<file path="config.mk">
export PLATFORM = asap7
export DESIGN_NAME = tqvp_uart_rx_fifo
export DESIGN_NICKNAME = d
export VERILOG_FILES = /design/src/rtl/tqvp_uart_pkg.sv /design/src/rtl/tqvp_uart_fifo_mem.sv /design/src/rtl/tqvp_uart_rx_fifo.sv
export SDC_FILE = /design/constraint.sdc
export NUM_CORES = 1
export LEC_CHECK = 0
export ABC_AREA = 1
export BUFFER_PORTS_ARGS = -buffer_cell BUFx2_ASAP7_75t_R
export CELL_PAD_IN_SITES_DETAIL_PLACEMENT = 2
export CELL_PAD_IN_SITES_GLOBAL_PLACEMENT = 2
export CORE_MARGIN = 2.5
export CORE_UTILIZATION = 39
export CORNER = BC
export CTS_BUF_LIST = BUFx16f_ASAP7_75t_R
export CTS_CLUSTER_DIAMETER = 8
export CTS_CLUSTER_SIZE = 40
export DETAILED_ROUTE_END_ITERATION = 7
export GPL_TIMING_DRIVEN = 1
export PLACE_DENSITY_LB_ADDON = 0.1
export REMOVE_ABC_BUFFERS = 1
export SETUP_SLACK_MARGIN = 20.0
export SYNTH_ARGS = -nofsm -noshare
export SYNTH_HDL_FRONTEND = slang
export SYNTH_HIERARCHICAL = 1
export SYNTH_MINIMUM_KEEP_SIZE = 0
export SYNTH_SLANG_ARGS = --single-unit
</file>
<file path="constraint.sdc">
# times in ps, capacitances in fF
create_clock -name clk -period 315 [get_ports clk]
set_input_delay 63 -clock clk [delete_from_list [all_inputs] [get_ports clk]]
set_output_delay 63 -clock clk [all_outputs]
set_load 2 [all_outputs]
</file>
<file path="src/rtl/tqvp_uart_pkg.sv">
// Shared UART constants and types: FIFO defaults plus the frame widths used by tqvp_uart_rx.
package tqvp_uart_pkg;

    localparam int PAYLOAD_BITS_DEFAULT = 8;
    localparam int DEPTH_LOG2_DEFAULT   = 2;

    localparam int UART_START_BITS = 1;
    localparam int UART_STOP_BITS  = 1;
    localparam int UART_CLK_DIV_W  = 16;

    typedef enum logic [1:0] {
        RX_IDLE,
        RX_START,
        RX_DATA,
        RX_STOP
    } uart_rx_state_t;

    function automatic int uart_frame_bits(input int payload_bits);
        return UART_START_BITS + payload_bits + UART_STOP_BITS;
    endfunction

endpackage

</file>
<file path="src/rtl/tqvp_uart_fifo_mem.sv">
// FIFO storage: one synchronous write port, one asynchronous read port, contents never reset.
module tqvp_uart_fifo_mem #(
    parameter int WIDTH  = 8,
    parameter int ADDR_W = 2
) (
    input  logic              clk,
    input  logic              we,
    input  logic [ADDR_W-1:0] waddr,
    input  logic [WIDTH-1:0]  wdata,
    input  logic [ADDR_W-1:0] raddr,
    output logic [WIDTH-1:0]  rdata
);

    logic [WIDTH-1:0] mem [2**ADDR_W];

    // NOTE: storage has no reset branch; the read side masks stale words with the FIFO level instead.
    always_ff @(posedge clk) begin
        if (we) mem[waddr] <= wdata;
    end

    assign rdata = mem[raddr];

endmodule

</file>
<file path="src/rtl/tqvp_uart_rx_fifo.sv">
// First-word-fall-through receive FIFO between the UART receiver and the CPU.
// Define TQVP_UART_RX_OVERRUN_DROP_EN to drop bytes when full and flag overrun instead of back-pressuring.
module tqvp_uart_rx_fifo
    import tqvp_uart_pkg::*;
#(
    parameter int PAYLOAD_BITS = PAYLOAD_BITS_DEFAULT,
    parameter int DEPTH_LOG2   = DEPTH_LOG2_DEFAULT
) (
    input  logic                    clk,
    input  logic                    reset,
    input  logic                    uart_rx_valid,
    input  logic [PAYLOAD_BITS-1:0] uart_rx_data,
    output logic                    uart_rx_read,
    input  logic                    flush,
    input  logic                    rd_en,
    output logic                    rd_valid,
    output logic [PAYLOAD_BITS-1:0] rd_data,
    output logic                    full,
    output logic [DEPTH_LOG2:0]     level,
    output logic                    overrun,
    input  logic                    overrun_clr
);

    localparam logic [DEPTH_LOG2:0] DEPTH_LVL = (DEPTH_LOG2 + 1)'(2 ** DEPTH_LOG2);
    localparam logic [DEPTH_LOG2:0] PTR_ONE   = (DEPTH_LOG2 + 1)'(1);

    // Pointers carry one extra bit so a full FIFO is distinguishable from an empty one.
    logic [DEPTH_LOG2:0]     wr_ptr;
    logic [DEPTH_LOG2:0]     rd_ptr;
    logic                    read_q;
    logic                    push;
    logic                    pop;
    logic [PAYLOAD_BITS-1:0] mem_rdata;

    assign level    = wr_ptr - rd_ptr;
    assign full     = (level == DEPTH_LVL);
    assign rd_valid = (level != '0);
    assign pop      = rd_en && rd_valid;
    assign rd_data  = rd_valid ? mem_rdata : '0;

`ifdef TQVP_UART_RX_OVERRUN_DROP_EN
    logic drop;

    // read_q keeps the pulse from repeating while the receiver is still lowering valid.
    assign uart_rx_read = !reset && uart_rx_valid && !read_q;
    assign push         = uart_rx_read && (!full || pop);
    assign drop         = uart_rx_read && full && !pop;

    always_ff @(posedge clk) begin
        if (reset)            overrun <= 1'b0;
        else if (drop)        overrun <= 1'b1;
        else if (overrun_clr) overrun <= 1'b0;
    end
`else
    // Full with a same-cycle rd_en still accepts, since that rd_en is guaranteed to pop.
    assign uart_rx_read = !reset && uart_rx_valid && !read_q && (!full || rd_en);
    assign push         = uart_rx_read;
    assign overrun      = 1'b0;

    logic unused_clr;
    assign unused_clr = overrun_clr;
`endif

    // NOTE: sequential state uses non-blocking assignments so every register samples pre-edge values.
    always_ff @(posedge clk) begin
        if (reset) begin
            wr_ptr <= '0;
            rd_ptr <= '0;
            read_q <= 1'b0;
        end else begin
            read_q <= uart_rx_read;
            if (flush) begin
                wr_ptr <= '0;
                rd_ptr <= '0;
            end else begin
                if (push) wr_ptr <= wr_ptr + PTR_ONE;
                if (pop)  rd_ptr <= rd_ptr + PTR_ONE;
            end
        end
    end

    tqvp_uart_fifo_mem #(
        .WIDTH  (PAYLOAD_BITS),
        .ADDR_W (DEPTH_LOG2)
    ) u_mem (
        .clk   (clk),
        .we    (push && !flush),
        .waddr (wr_ptr[DEPTH_LOG2-1:0]),
        .wdata (uart_rx_data),
        .raddr (rd_ptr[DEPTH_LOG2-1:0]),
        .rdata (mem_rdata)
    );

endmodule

</file>
==> results of run 1 <==
[layer usage]
layer  up-vias  wire (um)  global-route usage
M1         999          -                   -
M2        1278        307             0.08220
M3          39        378             0.08720
M4          19         26             0.01184
M5           0         25             0.01275
M6           0          0                   0
M7           -          0                   0
[worst max-delay path, stage by stage, from the launching register on]
cell and delay [ps]:
DFFHQNx2 53, FAx1 30, INVx1 11, NOR2x1 14, NOR2x1 19, NAND2x1 26, AND2x2 18, BUFx2 15
[report_power, final]
| part | internal, W | total (W) | switching, W |
|---|---|---|---|
| clock network | 0.000147 | 0.000228 | 0.0000812 |
| logic | 0.0000356 | 0.0000901 | 0.0000545 |
| registers | 0.000214 | 0.000225 | 0.0000116 |
[cell families after synthesis]
kind of cell    after synthesis  share of synthesized area
compound gates               72                     0.2195
xor+xnor                      6                    0.02515
fa+ha+maj                     1                   0.005335
buf+inv                      75                     0.1280
flops                        39                     0.2973
other cells                   1                   0.001143
simple gates                115                     0.3236
[how the worst max path moves through the flow]
stage,slack [ps],to,start,cells after the start
after detailed placement,41,u_mem/mem[0][4],wr_ptr[0],12
after global placement,42,u_mem/mem[0][5],wr_ptr[0],12
after CTS,21,rd_data[3],wr_ptr[1],8
after floorplan,-60,u_mem/mem[3][0],wr_ptr[1],12
final,32,rd_data[2],rd_ptr[1],7
after global routing,22,uart_rx_read,wr_ptr[0],9
[cell usage in the layout, fill, tap and decap left out]
cell type,Yosys,layout
OAI21x1,68,68
INVx1,52,53
NOR2x1,45,45
DFFHQNx1,39,38
BUFx2,1,26
NAND2x1,21,22
NAND3x1,19,19
AND2x2,14,14
BUFx3,3,11
NAND2x2,8,8
NOR2x2,6,6
XOR2x2,5,5
BUFx16f,0,5
INVx2,3,5
AOI21x1,4,4
INVx5,2,2
XNOR2x2,1,1
INVx4,1,1
AND3x1,1,1
AND3x4,1,1
FAx1,1,1
TIELOx1,1,1
DFFHQNx2,0,1
INVx3,1,1
[cell type report]
cell class	instances	area, um^2
Fill cell	620	49.94
Multi-Input combinational cell	195	22.03
Sequential cell	39	11.39
Timing Repair Buffer	37	2.858
Inverter	59	2.814
Tap cell	70	2.041
Clock buffer	5	1.604
Clock inverter	3	0.1604
Tie cell	1	0.04374
[per-stage QoR]
step           area (um^2)  power [W]
2_1_floorplan        36.17  0.0003015
4_1_cts              42.31  0.0005458
3_5_place_dp         40.55  0.0003185
5_1_grt              42.94  0.0005571
3_3_place_gp         40.55  0.0003168
6_report             42.94  0.0005435
[sequential cells by signal, summed over array words and instances, names as in the netlist]
| register | cells |
|---|---|
| u_mem/mem | 32 |
| rd_ptr | 3 |
| read_q | 1 |
| wr_ptr | 3 |
[timing repair]
action | 4_1_cts | 5_1_grt
endpoints found under the setup margin | 0 | 8
resized for setup | 0 | 1
setup buffers | 0 | 6
==> impl_metrics.csv, run 1 <==
group,metric,value,unit
clock_tree,ctsHoldBuffers,0,
floorplan,die_area,222.1,um^2
worst_hold_path,worstHoldEndpoint,"u_mem/mem[3][2]",
grt,grt_pass1_wl,1159,um
floorplan,die_w,14.90,um
drt,drt-pass1-iter-count,2,
floorplan,row_count,35,
layout,syn2layout_area_growth,12.23,%
setup_path,reg2reg_slack,46,ps
synth,syn_area_per_cell,0.1238,um^2
grt,grt_pass1_vias,2378,
synth,ys_types,26,
timing,whs,45.18,ps
layout,fin_util,0.4623,
drt,wl_per_cell,1.804,um
timing,tightest_slew,106.4,ps
synth,yosys_warnings,33,
clock_tree,clock_latency,32,ps
floorplan,die_h,14.90,um
clock_tree,cts_max_level,2,
timing,hold_viol,0,
timing,drv_slew,0,
setup_path,worst-endpoint-required,252,ps
power_and_ir_drop,powerDensity,12660,nW/um^2
grt,grtUsageTotal,0.04035,
job,maxCapViolCount,0,
drt,wirelength,738,um
setup_path,crit_fanout,6,
grt,grt_remaining_overflow,0,
setup_path,worstSetupPathType,"reg2out",
place,place_hpwl,537.2,um
power_and_ir_drop,p_leak,27.13,nW
timing,setup_viol,0,
place,pre_cts_slack,40.87,ps
floorplan,ios,29,
synth,synth_most_common_cell,"OAI21x1",
layout,stdcell_count,409,
floorplan,initial_core_util,0.4119,
drt,drt-initial-drc-count,21,
synth,synth_top_cell_by_area,"DFFHQNx1",
grt,grt_max_degree,27,
synth,synth.top_cells.by_count,"OAI21x1, INVx1, NOR2x1, DFFHQNx1, NAND2x1",
timing,finClkSkew,3.126,ps
power_and_ir_drop,ir_drop,3.504,mV
synth,synth_seq_area_share,0.2973,
drt,route.vias.total,2335,
timing,fmax,3536,MHz
layout,drive_gt1_frac,0.2566,
place,place_inst,394,
worst_hold_path,hold_class,"reg2reg",
timing,period_needed,282.8,ps
clock_tree,path_clk_slew,9,ps
timing,slew_headroom,0.6676,
clock_tree,numCtsBuffers,5,
setup_path,reg2reg_depth,12,
layout,antenna_cells,0,
setup_path,crit_arrival,220,ps
synth,async_reset_ff_frac,0,
place,gp_congestion,0.5063,
timing,grt_setup_unrepaired,"false",
timing,finalCritPeriodShare,0.8977,
synth,syn_area,38.26,um^2
clock_tree,clock-sinks,39,
place,portBuffers,26,
synth,ys_ff_latch,39,
setup_path,timing.rr.end,"u_mem/mem[0][0]",
outcome,status,"complete, no violations",
synth,synth_cells,309,
timing,setup_tns,0,ps
floorplan,fp.coreArea,92.87,um^2
drt,drc,0,
synth,synth_top_area_frac,0.2973,
synth,yosys_most_used_dff,"DFFHQNx1",
drt,via_per_inst,5.709,
drt,ant_nets,0,
setup_path,worstSetupEndpointType,"output port",
synth,synthTopCellsByArea,"DFFHQNx1, OAI21x1, NOR2x1",
clock_tree,cts-root-buf,"BUFx16f",
clock_tree,clk_path_buf_depth,2,
clock_tree,cts_tree,"done",
setup_path,cp-start-kind,"flop",
worst_hold_path,hp-start,"u_mem/mem[3][2]",
layout,final_nets,353,
worst_hold_path,hold_depth,3,
timing,fin_ws,32.22,ps
setup_path,r2r-start,"wr_ptr[0]",
Note: power is estimated with default switching activity, not from simulation.
==> inputs of run 2 (changes only) <==
--- a/config.mk
+++ b/config.mk
@@ -10,7 +10,7 @@
 export CELL_PAD_IN_SITES_DETAIL_PLACEMENT = 2
 export CELL_PAD_IN_SITES_GLOBAL_PLACEMENT = 2
 export CORE_MARGIN = 2.5
-export CORE_UTILIZATION = 39
+export CORE_UTILIZATION = 38
 export CORNER = BC
 export CTS_BUF_LIST = BUFx16f_ASAP7_75t_R
 export CTS_CLUSTER_DIAMETER = 8
@@ -22,6 +22,4 @@
 export SETUP_SLACK_MARGIN = 20.0
 export SYNTH_ARGS = -nofsm -noshare
 export SYNTH_HDL_FRONTEND = slang
-export SYNTH_HIERARCHICAL = 1
-export SYNTH_MINIMUM_KEEP_SIZE = 0
 export SYNTH_SLANG_ARGS = --single-unit
==> impl_metrics.csv, run 2 <==
group,metric,value,unit
floorplan,die_h,14.57,um
clock_tree,path_clk_slew,11,ps
timing,tightest_slew,90.77,ps
place,place_inst,366,
drt,wirelength,859,um
drt,wl_m4,47,um
synth,syn_area,34.77,um^2
place,portBuffers,26,
timing,fmax,3565,MHz
power_and_ir_drop,pwr-share-comb,0.174,
layout,antenna_cells,0,
setup_path,worstSetupPathType,"reg2out",
power_and_ir_drop,clockPowerShare,0.410,
layout,largest_reg_flops,32,
setup_path,crit_arrival,218,ps
synth,synthTopCellsByArea,"DFFHQNx1, AO21x1, OAI21x1",
synth,synth_seq_area_share,0.3438,
synth,synth_cells,279,
setup_path,timing.rr.end,"u_mem.mem[2][1]",
setup_path,cp-start-kind,"flop",
timing,drv_slew,0,
timing,setup_viol,0,
layout,drive_gt1_frac,0.2372,
drt,wl_m2,375,um
layout,final_nets,326,
setup_path,worst-endpoint-required,252,ps
timing,slew_headroom,0.7163,
setup_path,reg2reg_depth,12,
clock_tree,clock_latency,32,ps
worst_hold_path,hold_depth,3,
drt,drc,0,
clock_tree,cts_max_level,2,
floorplan,row_count,34,
timing,period_needed,280.5,ps
grt,grt_pass1_wl,1318,um
drt,wl_per_cell,2.261,um
drt,dr_wl_m3,409,um
clock_tree,numCtsBuffers,5,
drt,route.vias.total,2380,
synth,syn_area_per_cell,0.1246,um^2
setup_path,startpoint,"wr_ptr[0]",
power_and_ir_drop,p_int,0.0004176,W
floorplan,fp.coreArea,87.25,um^2
synth,async_reset_ff_frac,0,
layout,fin_util,0.4644,
timing,fin_ws,34.50,ps
setup_path,crit_fanout,3,
grt,grt_remaining_overflow,0,
layout,nFillCells,607,
grt,grt_max_degree,17,
layout,syn2layout_area_growth,16.52,%
layout,stdcell_count,380,
timing,hold_viol,0,
timing,setup_tns,0,ps
synth,yosys_warnings,1,
clock_tree,ctsHoldBuffers,0,
power_and_ir_drop,p_switching,0.0001463,W
clock_tree,cts-root-buf,"BUFx16f",
power_and_ir_drop,p_seq_frac,0.416,
place,place_hpwl,643.6,um
power_and_ir_drop,ir_drop,3.635,mV
clock_tree,clk_path_buf_depth,2,
setup_path,reg2reg_slack,42,ps
grt,grtUsageTotal,0.04965,
setup_path,worstSetupEndpointType,"output port",
place,gp_congestion,0.5325,
floorplan,die_area,212.2,um^2
drt,drt-initial-drc-count,41,
timing,finClkSkew,2.499,ps
clock_tree,clock-sinks,41,
layout,mostFrequentLayoutCell,"AO21x1",
worst_hold_path,worstHoldEndpoint,"u_mem.mem[3][4]",
clock_tree,cts_tree,"done",
synth,synth_top_cell_by_area,"DFFHQNx1",
drt,via_per_inst,6.263,
power_and_ir_drop,p_leak,25.58,nW
synth,synth_top_area_frac,0.3438,
floorplan,die_w,14.57,um
power_and_ir_drop,powerDensity,13920,nW/um^2
job,maxCapViolCount,0,
layout,layout_common_cells,"AO21x1, INVx1, DFFHQNx1",
floorplan,ios,29,
power_and_ir_drop,swShare,0.2595,
synth,yosys_most_used_dff,"DFFHQNx1",
drt,drt-pass1-iter-count,3,
floorplan,initial_core_util,0.3986,
timing,grt_setup_unrepaired,"false",
synth,ys_ff_latch,41,
place,pre_cts_slack,41.88,ps
layout,regMostFlops,"u_mem.mem",
power_and_ir_drop,total_power,0.0005640,W
synth,synth.top_cells.by_count,"AO21x1, DFFHQNx1, INVx1, NAND2x1, OAI21x1",
setup_path,r2r-start,"rd_ptr[1]",
layout,reg.largest.list,"u_mem.mem x32, rd_ptr x3, wr_ptr x3",
worst_hold_path,hp-start,"u_mem.mem[3][4]",
drt,ant_nets,0,
outcome,status,"complete, no violations",
worst_hold_path,hold_class,"reg2reg",
synth,ys_types,22,
timing,finalCritPeriodShare,0.8905,
grt,grt_pass1_vias,2403,
## run 2: critical path, cell delays in order, from the launching register on
cell      delay, ps
DFFHQNx1         37
INVx1            16
NOR2x1           13
FAx1             23
BUFx3            20
BUFx3            12
BUFx3            11
NAND2x1           7
AOI21x1          15
AOI21x1          12
BUFx2            18
## run 2: timing repair
| item | 4_1_cts | 5_1_grt |
|---|---|---|
| setup buffers | 3 | 3 |
| pin swaps | 1 | 2 |
| gates resized for setup | 1 | 1 |
| hold endpoints to repair | 0 | 0 |
| gates cloned | 0 | 0 |
| endpoints found under the setup margin | 11 | 11 |
## run 2: how the worst max path moves through the flow
stage                                  to  slack (ps)  depth (start not counted)
after floorplan           u_mem.mem[1][0]          12                         10
after detailed placement  u_mem.mem[2][1]          42                          9
after global placement    u_mem.mem[2][4]          44                          9
final                        uart_rx_read          35                         10
after CTS                    uart_rx_read          22                          7
after global routing         uart_rx_read          22                         10
## run 2: cell families after synthesis
group / share of synthesized area
AOI/OAI and AO/OA: 0.2851
xor gates and xnor gates: 0.04151
adders and majority gates: 0.005870
buffers and inverters: 0.08679
DFF: 0.3438
other: 0.001258
and+or+nand+nor: 0.2356
## run 2: power groups by stage
stage                     clock [W]  combinational [W]  sequential (W)
after floorplan                   0          0.0000752        0.000239
after global placement            0          0.0000962        0.000240
after detailed placement          0          0.0000973        0.000240
after CTS                  0.000233          0.0000986        0.000235
after global routing       0.000239           0.000104        0.000235
final                      0.000231          0.0000981        0.000235
## run 2: per-layer routing
metal  vias to the layer above  global-route usage  share of wire
M5                           2             0.01346          0.030
M3                          78             0.09876           0.48
M2                        1311              0.1099           0.44
M4                          19             0.01806          0.055
M1                         970                   -              -
M7                           -                   0              0
M6                           0                   0              0
## run 2: area by class of cell
class | count | area (um^2) | share of cell area
Multi-Input combinational cell | 181 | 19.76 | 0.4876
Sequential cell | 41 | 11.97 | 0.2954
Timing Repair Buffer | 40 | 3.178 | 0.07845
Tap cell | 68 | 1.983 | 0.04894
Inverter | 41 | 1.808 | 0.04462
Clock buffer | 5 | 1.604 | 0.03958
Clock inverter | 3 | 0.1750 | 0.004318
Tie cell | 1 | 0.04374 | 0.001080
## run 2: stage by stage
step           hold WS [ps]  instance area, um^2
3_3_place_gp          42.61                38.13
6_report              43.63                40.52
3_5_place_dp          43.60                38.13
4_1_cts               44.01                40.24
2_1_floorplan         41.80                33.55
5_1_grt               45.62                40.52
